[src/rtl/m_cond_issue_ctrl.sv]
`default_nettype none
// +--------------------------------------------------------------------------+
// | m_cond_issue_ctrl : issue-stage holding register that resolves e_cond    |
// | codes against NZCV once all in-flight flag writers retire.  Rev 1.0      |
// +--------------------------------------------------------------------------+
module m_cond_issue_ctrl #(
   parameter int MAX_INFLIGHT = 4,
   parameter int CNT_W        = $clog2(MAX_INFLIGHT + 1)
) (
   input  logic             clk,
   input  logic             reset,
   input  logic             in_valid,
   output logic             in_ready,
   input  logic [3:0]       in_cond,
   input  logic             in_sets_flags,
   input  logic [31:0]      in_instr,
   output logic             out_valid,
   input  logic             out_ready,
   output logic [31:0]      out_instr,
   output logic             out_execute,
   output logic             out_sets_flags,
   input  logic             flag_wr_valid,
   input  logic [3:0]       flag_wr,
   input  logic             flush,
   output logic             fault_nv,
   output logic [CNT_W-1:0] inflight
);

   localparam logic [1:0]       c_st_empty = 2'd0;
   localparam logic [1:0]       c_st_wait  = 2'd1;
   localparam logic [1:0]       c_st_valid = 2'd2;
   localparam logic [3:0]       c_cond_al  = 4'hE;
   localparam logic [3:0]       c_cond_nv  = 4'hF;
   localparam logic [CNT_W-1:0] c_max_cnt  = CNT_W'(MAX_INFLIGHT);
   localparam logic [CNT_W-1:0] c_cnt_one  = CNT_W'(1);

   logic [1:0]       r_state;
   logic [31:0]      r_instr;
   logic [3:0]       r_cond;
   logic             r_sets;
   logic             r_exec;
   logic [CNT_W-1:0] r_count;
   logic [3:0]       r_flags;
   logic             r_fault;

   logic [1:0]       w_state_nxt;
   logic             w_exec_nxt;
   logic             w_out_valid;
   logic             w_handoff;
   logic             w_in_ready;
   logic             w_capture;
   logic             w_inc;
   logic             w_dec;
   logic             w_cnt_zero;

   // Codes come in complementary pairs: the odd member inverts the even one.
   function automatic logic f_cond_true(input logic [3:0] cond, input logic [3:0] nzcv);
      logic n, z, c, v, base;
      {n, z, c, v} = nzcv;
      case (cond[3:1])
         3'd0:    base = z;
         3'd1:    base = c;
         3'd2:    base = n;
         3'd3:    base = v;
         3'd4:    base = c & ~z;
         3'd5:    base = ~(n ^ v);
         3'd6:    base = ~z & ~(n ^ v);
         default: base = 1'b1;
      endcase
      return base ^ cond[0];
   endfunction

   assign w_cnt_zero  = (r_count == '0);
   // An executed flag-setter may not leave while the writer window is full,
   // unless a retire frees a slot in the same cycle.
   assign w_out_valid = (r_state == c_st_valid) &&
                        !(r_exec && r_sets && (r_count == c_max_cnt) && !flag_wr_valid);
   assign w_handoff   = w_out_valid && out_ready;
   assign w_in_ready  = !reset && !flush && ((r_state == c_st_empty) || w_handoff);
   assign w_capture   = in_valid && w_in_ready;
   assign w_inc       = w_handoff && r_sets && r_exec;
   assign w_dec       = flag_wr_valid && !w_cnt_zero;

   always_comb begin
      w_state_nxt = r_state;
      w_exec_nxt  = r_exec;
      if (flush) begin
         w_state_nxt = c_st_empty;
      end else if (w_capture) begin
         if (in_cond == c_cond_al) begin
            w_state_nxt = c_st_valid;
            w_exec_nxt  = 1'b1;
         end else if (in_cond == c_cond_nv) begin
            w_state_nxt = c_st_valid;
            w_exec_nxt  = 1'b0;
         end else if (w_cnt_zero && !w_inc) begin
            w_state_nxt = c_st_valid;
            w_exec_nxt  = f_cond_true(in_cond, r_flags);
         end else begin
            w_state_nxt = c_st_wait;
            w_exec_nxt  = 1'b0;
         end
      end else if (w_handoff) begin
         w_state_nxt = c_st_empty;
      end else if ((r_state == c_st_wait) && w_cnt_zero) begin
         w_state_nxt = c_st_valid;
         w_exec_nxt  = f_cond_true(r_cond, r_flags);
      end
   end

   always_ff @(posedge clk) begin
      if (reset) begin
         r_state <= c_st_empty;
         r_instr <= '0;
         r_cond  <= '0;
         r_sets  <= 1'b0;
         r_exec  <= 1'b0;
         r_count <= '0;
         r_flags <= '0;
         r_fault <= 1'b0;
      end else begin
         r_state <= w_state_nxt;
         r_exec  <= w_exec_nxt;
         if (w_capture) begin
            r_instr <= in_instr;
            r_cond  <= in_cond;
            r_sets  <= in_sets_flags;
         end
         r_fault <= w_capture && (in_cond == c_cond_nv);
         if (flag_wr_valid) begin
            r_flags <= flag_wr;
         end
         if (w_inc && !w_dec) begin
            r_count <= r_count + c_cnt_one;
         end else if (w_dec && !w_inc) begin
            r_count <= r_count - c_cnt_one;
         end
      end
   end

   assign in_ready       = w_in_ready;
   assign out_valid      = w_out_valid;
   assign out_instr      = r_instr;
   assign out_execute    = r_exec;
   assign out_sets_flags = r_sets & r_exec;
   assign fault_nv       = r_fault;
   assign inflight       = r_count;

endmodule
`default_nettype wire

[config.mk]
export PLATFORM = ihp-sg13g2
export DESIGN_NAME = m_cond_issue_ctrl
export DESIGN_NICKNAME = d
export VERILOG_FILES = /design/src/rtl/m_cond_issue_ctrl.sv
export SDC_FILE = /design/constraint.sdc
export NUM_CORES = 1
export LEC_CHECK = 0
export ABC_AREA = 1
export BUFFER_PORTS_ARGS = -buffer_cell sg13g2_buf_4
export CAP_MARGIN = 20
export CORE_MARGIN = 35
export CORE_UTILIZATION = 45
export CTS_BUF_LIST = sg13g2_buf_2
export CTS_CLUSTER_DIAMETER = 60
export CTS_CLUSTER_SIZE = 6
export DETAILED_ROUTE_END_ITERATION = 7
export HOLD_SLACK_MARGIN = 0.08
export PLACE_DENSITY = 0.7
export SYNTH_ARGS = -nofsm -noshare
export SYNTH_HDL_FRONTEND = slang
export SYNTH_SLANG_ARGS = --single-unit
[constraint.sdc]
create_clock -name clk -period 1.3 [get_ports clk]
set_input_delay 0.065 -clock clk [delete_from_list [all_inputs] [get_ports clk]]
set_output_delay 0.065 -clock clk [all_outputs]
set_load 0.02 [all_outputs]
Yosys cells after proc, flatten, opt, wreduce, memory -nomap -nowiden
Cells that the tools add are included.
W data, S select, Z words.
{"block": "word_totals", "ff_bits": 48, "output_inout_bits": 40, "in_bits": 47, "word_cells": 95}
{"block": "op_classes", "n_addsub": 2, "reduce_logical": 33, "muxes": 25, "eq_ne": 18, "bitwise_logic": 9}
{"cell": "$eq A3 B3 Y1 const B", "count": 7}
{"cell": "$logic_and A1 B1 Y1", "count": 16}
{"cell": "$mux W1", "count": 15}
{"cell": "$pmux W1 S7", "count": 2}
{"cell": "$eq A3 B2 Y1 const B", "count": 4}
{"cell": "$mux W2", "count": 6}
{"cell": "$logic_not A3 Y1", "count": 3}
{"cell": "$eq A4 B4 Y1 const B", "count": 2}
{"cell": "$logic_not A1 Y1", "count": 7}
{"cell": "$eq A3 B1 Y1 const B", "count": 2}
{"cell": "$mux W3", "count": 2}
{"cell": "$reduce_bool A2 Y1", "count": 2}
{"cell": "$add A3 B1 Y3 const B", "count": 1}
{"cell": "$and A1 B1 Y1", "count": 3}
{"cell": "$not A1 Y1", "count": 3}
{"cell": "$reduce_and A3 Y1", "count": 1}
{"cell": "$reduce_bool A3 Y1", "count": 1}
{"cell": "$sub A3 B1 Y3 const B", "count": 1}
{"cell": "$xor A1 B1 Y1", "count": 3}
{"cell": "$eq A2 B1 Y1 const B", "count": 1}
{"cell": "$eq A2 B2 Y1 const B", "count": 1}
{"cell": "$logic_not A2 Y1", "count": 1}
{"cell": "$ne A2 B1 Y1 const B", "count": 1}
{"cell": "$reduce_or A2 Y1", "count": 1}
{"cell": "$logic_or A1 B1 Y1", "count": 1}

Depth between registers and ports, before layout
Gate-level depths: netlist (run 1).
{"block": "depth", "depth_word": 20, "ltp_mapped": 13, "mapped_depth_nobuf": 13}

Worst setup path after synthesis (run 1)
No wires, ideal clock.
{"block": "synth_timing", "path_kind": "register to register", "start": "register r_count[0] (netlist: inflight[0])", "end": "register r_cond[2]", "synth_period_minus_slack_ns": 1.191, "path_stages_with_launch": 10, "t_arrival_ns": 1.068, "setup_time_ns": 0.124, "setup_slack_ns": 0.109, "path_cell_list": "dfrbpq_1 -> nor2_2 -> nand4_1 -> nand3_1 -> nand2_2 -> nand3_1 -> buf_8 -> buf_16 -> o21ai_1 -> a21oi_1"}
{"block": "synth_between", "elab_chain_len": 9}
{"element": "start: declaration", "line_no": "42", "rtl": "logic [CNT_W-1:0] r_count;"}
{"element": "start signal: assignment", "line_no": "134", "rtl": "r_count <= r_count + c_cnt_one;"}
{"element": "start signal: assignment", "line_no": "136", "rtl": "r_count <= r_count - c_cnt_one;"}
{"element": "$eq A3 B3 Y1", "line_no": "77", "rtl": "!(r_exec && r_sets && (r_count == c_max_cnt) && !flag_wr_valid);"}
{"element": "$logic_and A1 B1 Y1 (2 in series)", "line_no": "77"}
{"element": "$logic_not A1 Y1", "line_no": "77"}
{"element": "$logic_and A1 B1 Y1", "line_no": "76", "rtl": "assign w_out_valid = (r_state == c_st_valid) &&"}
{"element": "$logic_and A1 B1 Y1", "line_no": "78", "rtl": "assign w_handoff = w_out_valid && out_ready;"}
{"element": "$logic_or A1 B1 Y1", "line_no": "79", "rtl": "assign w_in_ready = !reset && !flush && ((r_state == c_st_empty) || w_handoff);"}
{"element": "$logic_and A1 B1 Y1", "line_no": "79"}
{"element": "$logic_and A1 B1 Y1", "line_no": "80", "rtl": "assign w_capture = in_valid && w_in_ready;"}
{"element": "end signal: assignment", "line_no": "126", "rtl": "r_cond <= in_cond;"}
{"element": "end: declaration", "line_no": "39", "rtl": "logic [3:0] r_cond;"}
Every way passes these cells.
A chain may end at the register's enable or synchronous reset.

Worst setup path after layout (run 1)
{"block": "layout_timing", "start": "input flag_wr_valid", "end": "register r_exec (netlist: out_execute)"}
{"block": "layout_between", "elab_chain_len": 13}
{"element": "start: declaration", "line_no": "22", "rtl": "input logic flag_wr_valid,"}
{"element": "$logic_not A1 Y1 (*)", "line_no": "77"}
{"element": "$logic_and A1 B1 Y1 (*)", "line_no": "77"}
{"element": "$logic_not A1 Y1 (*)", "line_no": "77"}
{"element": "$logic_and A1 B1 Y1 (*)", "line_no": "76"}
{"element": "$logic_and A1 B1 Y1 (*)", "line_no": "78"}
{"element": "$logic_and A1 B1 Y1 (2 in series)", "line_no": "81", "rtl": "assign w_inc = w_handoff && r_sets && r_exec;"}
{"element": "$logic_not A1 Y1", "line_no": "96", "rtl": "end else if (w_cnt_zero && !w_inc) begin"}
{"element": "$logic_and A1 B1 Y1", "line_no": "96"}
{"element": "$mux W1", "line_no": "96"}
{"element": "$mux W1", "line_no": "93", "rtl": "end else if (in_cond == c_cond_nv) begin"}
{"element": "$mux W1", "line_no": "90", "rtl": "if (in_cond == c_cond_al) begin"}
{"element": "$mux W1", "line_no": "89", "rtl": "end else if (w_capture) begin"}
{"element": "end signal: assignment", "line_no": "123", "rtl": "r_exec <= w_exec_nxt;"}
{"element": "end: declaration", "line_no": "41", "rtl": "logic r_exec;"}
Mark *: on every way between the ends. The rest lies on a longest branch, timed or not.

==> results of run 1 <==
==> repair_timing <==
| action | CTS | global route |
|---|---|---|
| gates resized for setup | 2 | 23 |
| hold endpoints to repair | 48 | 0 |
| hold buffers | 44 | 0 |
| setup buffers | 0 | 7 |
| setup endpoints to repair | 2 | 33 |
| pin swaps | 0 | 4 |
==> layout make-up <==
cell class	count	share of cell area, %
Tie cell	48	5.02
Inverter	55	4.53
Clock buffer	9	1.18
Timing Repair Buffer	158	33.6
Sequential cell	48	34.0
Multi-Input combinational cell	167	21.6
==> registers in the layout (all words and copies together), names as in the netlist <==
name         cells
out_instr       32
r_cond           4
r_flags          4
inflight         3
r_state          2
fault_nv         1
out_execute      1
r_sets           1
==> critical path, delay by kind of cell <==
kind	cells	cell delay (ns)
simple gates	8	0.63
buf+inv	4	0.61
compound gates	1	0.06
==> cell usage after synthesis, drive strengths merged, types with 2 or more instances <==
library cell,instances
dfrbpq,48
nand2,33
nor2b,3
nor2,13
nand3,9
buf,12
nor3,3
a21oi,49
xnor2,2
nand2b,3
o21ai,48
inv,55
==> logic make-up (layout without fill, tap and decap cells) <==
| kind of cell | Yosys count | count (layout) | synth area share, % |
|---|---|---|---|
| AO/OA/AOI/OAI | 98 | 98 | 20.3 |
| flip-flops | 48 | 48 | 53.2 |
| buffers and inverters | 67 | 222 | 13.3 |
| XOR/XNOR | 2 | 2 | 0.657 |
| AND/OR/NAND/NOR | 67 | 67 | 12.4 |
| other | 1 | 48 | 0.164 |
==> path summary, 6_finish.rpt <==
path / cells past startpoint / to / slack (ns) / from
worst max-delay path: 13 / out_execute / 0.05 / flag_wr_valid
worst min-delay path: 5 / r_state[1] / 0.18 / out_ready
worst max register to register: 11 / out_execute / 0.07 / inflight[1]
worst min register to register: 2 / out_instr[20] / 0.30 / out_instr[20]
==> metal layers <==
layer / up-vias / wire [um] / track usage [%]
Metal2: 1047 / 6400 / 13.1
Metal4: 0 / 100 / 0
Metal1: 1305 / - / -
Metal5: - / 0 / 0
Metal3: 26 / 4770 / 8.13
==> per-stage QoR <==
stage | cells | utilization (%)
2_1_floorplan | 330 | -
3_3_place_gp | 425 | 63.6
3_5_place_dp | 425 | 63.6
4_1_cts | 478 | 72.2
5_1_grt | 485 | 74.2
6_report | 485 | 74.2
==> power groups by stage <==
stage | Sequential (uW) | Clock (uW) | Combinational, uW
after global routing | 2180 | 509 | 845
after floorplan | 2260 | 0 | 318
final | 2180 | 440 | 775
after global placement | 2210 | 0 | 624
after CTS | 2180 | 451 | 724
after detailed placement | 2220 | 0 | 637
==> impl_results.md, run 1 <==
- Max-slew violations: 0
- Part of the power in combinational logic: 22.8%
- Netlist cell types: 26
- # clock sinks: 48
- Worst slack, placed: 0.0154 ns
- Share of cells above drive strength 1: 25.8%
- Most frequent cells in the layout: buf_4, inv_1, o21ai_1, tiehi, a21oi_1
- Switching share of power: 21.3%
- Worst setup margin: 0.0477 ns
- Setup crit end kind: flop
- # rows: 25
- Leading cell type in the layout, fill and taps excluded: buf_4
- ANT cells: 0
- Drt via density: roughly 4.9
- First-pass GRT wire length: 16300 um
- Cells after Synth: approximately 280
- Die X: 169 um
- DIE AREA: 0.0286 sq mm
- Fillcell total: 416
- Design Power: between 3000 and 4000 uW
- Overflow after GRT: 0
- Vias in the first global route: 2407
- Largest net degree at the start of global routing: 9
- Crit Path Category: in2reg
- Prevailing post-synth register cell: dfrbpq_1
- Hold violation count in the final report: 0
- DRC Markers: 0
- Switching Power: 724 uW
- Synth Register Bits: 48
- CP Data Required Time: 1.44 ns
- WP data arrival: 1.39 ns
- Tapcells: 0
- Yosys top cell by area: dfrbpq_1
- Placed cell areas: 0.00595 sq mm
- Clk pwr share: between 10% and 20%
- I/O pin cnt: 87
- Leakage: 0.213 uW
- Max-fanout violation count: 0
- Gpl congestion: 0.540
- Max Fclk: 0.799 GHz
- Area growth syn-to-layout: 56.9%
- Initial Util: between 40% and 50%
- Dpl hpwl: 8770 um
- Avg Cell Area, Syn: 15.6 sq um
- Area fraction of the dominant cell type after synthesis: 53.2%
- Register area: 0.00236 sq mm
- H-tree level count: 3
- Multi-input logic area: 0.00150 sq mm
- Reg clk slew, reported paths: about 0.08 ns
- WL final: 11300 um
- Setup Skew: approximately 0.011 ns
- Wire per inst: 23.2 um
- Sequential share of the synthesized area: between 50% and 60%
- GRT Resource Usage Total: 5.19%
- Worst Hold Class: in2reg
- RSZ-0062 raised after global routing: true
- Tightest Pin Transition: 0.184 ns
- Fin area: 0.00693 sq mm
- Setup-failing EPs final: 0
- Internal power: between 2000 and 3000 uW
- Outcome: finished, final reports clean
- Crit start category: input port
- PortBufs: 86
- First drt pass iteration count: 6
- Critical Path Max Stage Delay: between 0.3 and 0.4 ns
- DRT antenna net count: 0
- Root buffer cell: buf_2
- Drt initial violations: 129
- Final min period: 1.25 ns
- Fin crit share: 96.3%
- Worst vdd ir: 7080 uV
- Chip Height: 169 um
- CTS max path bufs: 2
- Synth area leaders: dfrbpq_1, a21oi_1, o21ai_1
- Vias: 2378
- Crit-path most repeated cell: nand2_2
- Post-layout nets: 534
- Initial antenna violation count: 0
- Worst-Skew Late Latency: 0.26 ns
- Setup TNS: 0 ns
- Ys Warns: 1
- Core area: 0.00934 sq mm
- Synthesized area: 0.00442 sq mm
- Max stage delay cell, worst path: dlygate4sd3_1
- Final hold slack: 0.176 ns
- Inserted Clock Buffers: 9
- Slew margin rel.: between 90 and 100%
- Maxcap violations: 0
- CTS tree: built
- Register share of total power: 64.3%
- Critical path peak fanout: 8
- Crit path cell chain: dlygate4sd3_1 -> buf_4 -> inv_4 -> nand4_1 -> nand3_1 -> nand2_2 -> nand3_1 -> buf_8 -> nand2_1 -> nand2_2 -> nor2_1 -> nand2_2 -> a21oi_2
- Power Dens Cells: 490 mW/mm^2
Note: power is estimated with default switching activity, not from simulation.
==> inputs of run 2 (changes only) <==
SETUP_SLACK_MARGIN = 0.5   (was not set)
==> run 2 against run 1 <==
Effect of this change: the run now ends with setup timing unresolved; non-clock buffer count increased by 31; power increased by 8.3%; maximum frequency decreased by 4.9%; sequential power about the same; largest power group unchanged.
==> impl_results.md, run 2 (synthesis results as in run 1) <==
- H-tree level count: 3
- Placed cell areas: a little under 0.006 sq mm
- Area growth syn-to-layout: 77.1%
- DRC Markers: 0
- Die X: 169 um
- First-pass GRT wire length: about 18000 um
- Critical Path Max Stage Delay: 0.21 ns
- Setup-failing EPs final: 1
- Core area: 0.00934 sq mm
- Share of cells above drive strength 1: 31.0%
- Drt initial violations: 141
- Critical path peak fanout: 3
- Power Dens Cells: 470 mW/mm^2
- Leakage: 0.178 uW
- Setup crit end kind: flop
- Crit-path most repeated cell: buf_1
- Slew margin rel.: between 90% and 100%
- Crit Path Category: reg2reg
- I/O pin cnt: 87
- Drt via density: a little under 5
- Failing checks: setup timing
- GRT Resource Usage Total: 5.80%
- Crit path cell chain: nand2_2 -> inv_4 -> nand4_1 -> nand3_1 -> buf_1 -> buf_1 -> nor2_2 -> nand2b_2 -> o21ai_1 -> buf_1 -> nand2_2 -> nor2b_1 -> nor3_1
- Post-layout nets: around 570
- Max-fanout violation count: 0
- CTS tree: built
- Crit start category: flop
- Gpl congestion: between 0.5 and 0.6
- Fin crit share: 101%
- Initial Util: 47.3%
- Most frequent cells in the layout: buf_4, inv_1, o21ai_1, tiehi, dlygate4sd3_1
- Largest net degree at the start of global routing: 9
- # clock sinks: 48
- Initial antenna violation count: 0
- Inserted Clock Buffers: 9
- # rows: 25
- WL final: 12800 um
- DRT antenna net count: 0
- DIE AREA: 0.0286 sq mm
- Wire per inst: between 20 and 25 um
- Metal2 WL: 7370 um
- Max stage delay cell, worst path: dfrbpq_2
- CP Data Required Time: 1.46 ns
- Max FFs per register: 32
- Worst-Skew Late Latency: 0.27 ns
- Worst Hold Class: in2reg
- First drt pass iteration count: 4
- Tightest Pin Transition: 0.194 ns
- Leading cell type in the layout, fill and taps excluded: buf_4
- Outcome: complete, but fails checks
- Root buffer cell: buf_2
- Max-slew violations: 0
- Hold violation count in the final report: 0
- RSZ-0062 raised after global routing: true
- Fin area: 0.00783 sq mm
- Vias in the first global route: 2622
- Chip Height: approximately 170 um
- Worst vdd ir: 3430 uV
- Overflow after GRT: 0
- Vias: approximately 2.6k
- Setup Skew: 0.0121 ns
- Metal3 routed WL: 5050 um
- Maxcap violations: 0
- PortBufs: 86
- Worst setup margin: -0.0164 ns
- CTS max path bufs: 2
- WP data arrival: 1.48 ns
- Dpl hpwl: a little under 9000 um
- Worst slack, placed: -0.0110 ns
- Metal4 WL: 393 um
- Tapcells: 0
- Max Fclk: 0.760 GHz
- Final min period: 1.32 ns
- ANT cells: 0
- Reg clk slew, reported paths: 0.08 ns
- Design Power: 3680 uW
==> run 2: per-layer routing <==
metal   part of all wire [%]  global-route usage (%)  vias up
Metal1                     -                       -     1377
Metal2                    57                    15.5     1138
Metal3                    39                    8.41       68
Metal4                   3.1                       0        0
Metal5                     0                       0        -
==> run 2: final timing paths <==
check                  endpoint  slack, ns           from  cells after the start
hold / removal         fault_nv       0.08     in_cond[1]                      5
setup / recovery    inflight[2]      -0.02    out_execute                     13
hold reg to reg   out_instr[31]       0.30  out_instr[31]                      2
setup reg to reg    inflight[2]      -0.02    out_execute                     13
==> run 2: power breakdown <==
group          switching [uW]  internal [uW]
sequential               48.3           2130
combinational             417            525
clock                     320            239
==> run 2: layout make-up <==
type                            instances  area [sq um]
Tie cell                               48           348
Fill cell                             349          1520
Multi-Input combinational cell        167          1540
Inverter                               55           328
Timing Repair Buffer                  189          3100
Clock buffer                           16           145
Sequential cell                        48          2360
==> run 2: stage by stage <==
stage / instances / setup TNS, ns / utilization [%] / hold slack, ns
floorplan: 330 / 0 / - / 0.118
CTS: 514 / 0 / 80.9 / -0.0742
global placement: 427 / 0 / 63.8 / 0.219
detailed placement: 427 / -0.0110 / 63.8 / 0.220
finish: 523 / -0.0164 / 83.7 / 0.0792
global route: 523 / -0.342 / 83.7 / 0.0479
==> run 2: what timing repair did <==
action,in CTS,in global routing
hold endpoints to repair,47,5
resized for setup,57,21
pin swaps,15,12
setup buffers,26,8
hold buffers,45,1
setup endpoints to repair,48,51
==> run 2: critical path, delay by kind of cell (launching register included) <==
family,cells,cell delay [ns]
compound gates,1,0.16
flops,1,0.21
buf+inv,4,0.31
simple gates,8,0.52
==> inputs of run 3 (changes only) <==
CELL_PAD_IN_SITES_DETAIL_PLACEMENT = 0   (was not set)
CELL_PAD_IN_SITES_GLOBAL_PLACEMENT = 1   (was not set)
CORE_UTILIZATION = 40   (was 45)
PLACE_DENSITY = 0.8   (was 0.7)
==> run 3 against run 2 <==
Effect of this change: sequential share of layout area grew 0.22 points; critical path depth shrank 1; clock-buffer cell count is the same; register-to-register slack gained 0.08 ns; routed wire length shrank 6.8%; critical path type is now in2reg; non-clock buffer count grew 4; highest routed layer unchanged; the flow finishes with violations (hold timing); clock power grew 0.9%; cell area shrank 0.72%.
==> impl_results.md, run 3 (synthesis results as in run 1) <==
- Outcome: complete, but fails checks
- Failing checks: hold timing
- Most frequent cells in the layout: buf_4, inv_1, o21ai_1, tiehi, dlygate4sd3_1
- Leading cell type in the layout, fill and taps excluded: buf_4
- Gpl congestion: 0.534
- Drt via density: between 4 and 5
- DRC Markers: 0
- Area growth syn-to-layout: 75.8%
- Power Dens Cells: between 400 and 500 mW/mm^2
- ANT cells: 0
- RSZ-0062 raised after global routing: true
- Overflow after GRT: 0
- First drt pass iteration count: 4
- First-pass GRT wire length: between 15000 and 20000 um
- H-tree level count: 3
- Buffers & Inverters on Critical Path: 6
- Setup-failing EPs final: 0
- Initial Util: about two fifths
- Chip Height: 175 um
- Crit Path Category: in2reg
- DRT antenna net count: 0
- Setup crit end kind: flop
- Final min period: 1.26 ns
- R2R depth: 11
- Share of cells above drive strength 1: 30.7%
- Crit. path cell count: 12
- Placed cell areas: 0.00597 sq mm
- Critical path peak fanout: 5
- Core area: between 0.01 and 0.015 sq mm
- Fin area: around 0.0078 sq mm
- Hold violation count in the final report: 4
- CTS tree: built
- Wire per inst: 22.7 um
- # rows: 27
- Setup Skew: 0.00899 ns
- Max stage delay cell, worst path: dlygate4sd3_1
- Max FFs per register: 32
- Worst slack, placed: 0.0427 ns
- Fin crit share: 97.0%
- CTS max path bufs: 2
- Tapcells: 0
- Hold depth: 2
- Leakage: 0.258 uW
- Worst Hold Class: in2reg
- Largest net degree at the start of global routing: 9
- Critical Path Max Stage Delay: 0.40 ns
- Max-slew violations: 0
- Crit start category: input port
- DIE AREA: roughly 0.03 sq mm
- Fillcell total: slightly below 500
- Worst-Skew Late Latency: approximately 0.26 ns
- Dpl hpwl: about 8600 um
- Maxcap violations: 0
- Reg clk slew, reported paths: 0.08 ns
- Final hold slack: -0.0569 ns
- Worst vdd ir: about 5200 uV
- Worst setup margin: 0.0393 ns
- Crit path cell chain: buf_4 -> inv_1 -> dlygate4sd3_1 -> nand2_1 -> nor2_1 -> nand3_1 -> buf_4 -> buf_8 -> inv_8 -> nand3b_1 -> nand2_1 -> a21oi_2
- Vias in the first global route: 2539
- Post-layout nets: 569
- Max-fanout violation count: 0
- Inserted Clock Buffers: 9
- # clock sinks: 48
- Max Fclk: 0.793 GHz
- Initial antenna violation count: 0
- Drt initial violations: 100
- I/O pin cnt: 87
- Die X: 175 um
- CP Data Required Time: 1.45 ns
- WP data arrival: 1.41 ns
- Tightest Pin Transition: roughly 0.21 ns
- Slew margin rel.: 91.7%
- GRT Resource Usage Total: 5.09%
- Crit-path leading delay family: buffers and inverters
- Vias: 2527
- PortBufs: 86
- Root buffer cell: buf_2
- WL final: 11900 um
run 3: cell count changes in the layout (fill, tap and decap cells not counted), moves of 2 or more:
cell     change
buf_16       -4
buf_1        +3
buf_8        +4
nand2_1      +3
nand2_2      -3
buf_4        +2
run 3: final timing paths:
check	startpoint	endpoint	slack, ns
hold reg to reg	out_instr[1]	out_instr[1]	0.30
setup / recovery	flush	r_state[1]	0.04
setup reg to reg	r_sets	out_instr[4]	0.06
hold / removal	reset	out_execute	-0.06
run 3: area by class of cell:
class                      count  area [sq um]  share of cell area (%)
multi-input combinational    167          1540                    19.9
timing repair buffer         193          3050                    39.2
inverter                      55           327                    4.20
sequential                    48          2360                    30.4
tie                           48           348                    4.48
clock buffer                  16           145                    1.87
run 3: worst register-to-register path, stage by stage (launching register included):
cell and delay [ns]:
dfrbpq_2 0.21, nand2_2 0.07, inv_4 0.03, nand4_1 0.11, nand3_1 0.09, nand2_2 0.06, nand3_1 0.05, buf_4 0.13
buf_16 0.09, buf_8 0.07, o21ai_1 0.07, a21oi_1 0.11
run 3: timing repair:
action                                 CTS  global route
gates resized for setup                 29            43
hold buffers                            44             1
setup endpoints to repair               47            50
setup buffers                           24            16
pin swaps                                7            11
endpoints found under the hold margin   48             7
run 3: where the power goes:
group / internal, uW / switching [uW]
combinational: 520 / 392
sequential: 2130 / 50.0
clock: 239 / 324
total: 2880 / 766
run 3: metal layers:
metal   wire length (um)  vias up  global-route usage [%]
Metal5                 0        -                       0
Metal4               265        0                   0.127
Metal3              4880       50                    7.67
Metal2              6800     1093                    13.2
Metal1                 -     1384                       -
run 3: stage by stage:
| step | instances | power [uW] | hold WS, ns | utilization, % | TNS, ns |
|---|---|---|---|---|---|
| 6_report | 527 | 3650 | -0.0569 | 72.7 | 0 |
| 5_1_grt | 527 | 3820 | -0.0971 | 72.7 | -0.444 |
| 4_1_cts | 510 | 3540 | -0.0742 | 67.7 | 0 |
| 3_5_place_dp | 426 | 2860 | 0.223 | 55.9 | 0 |
| 3_3_place_gp | 426 | 2860 | 0.225 | 55.9 | 0 |
| 2_1_floorplan | 330 | 2590 | 0.118 | - | 0 |
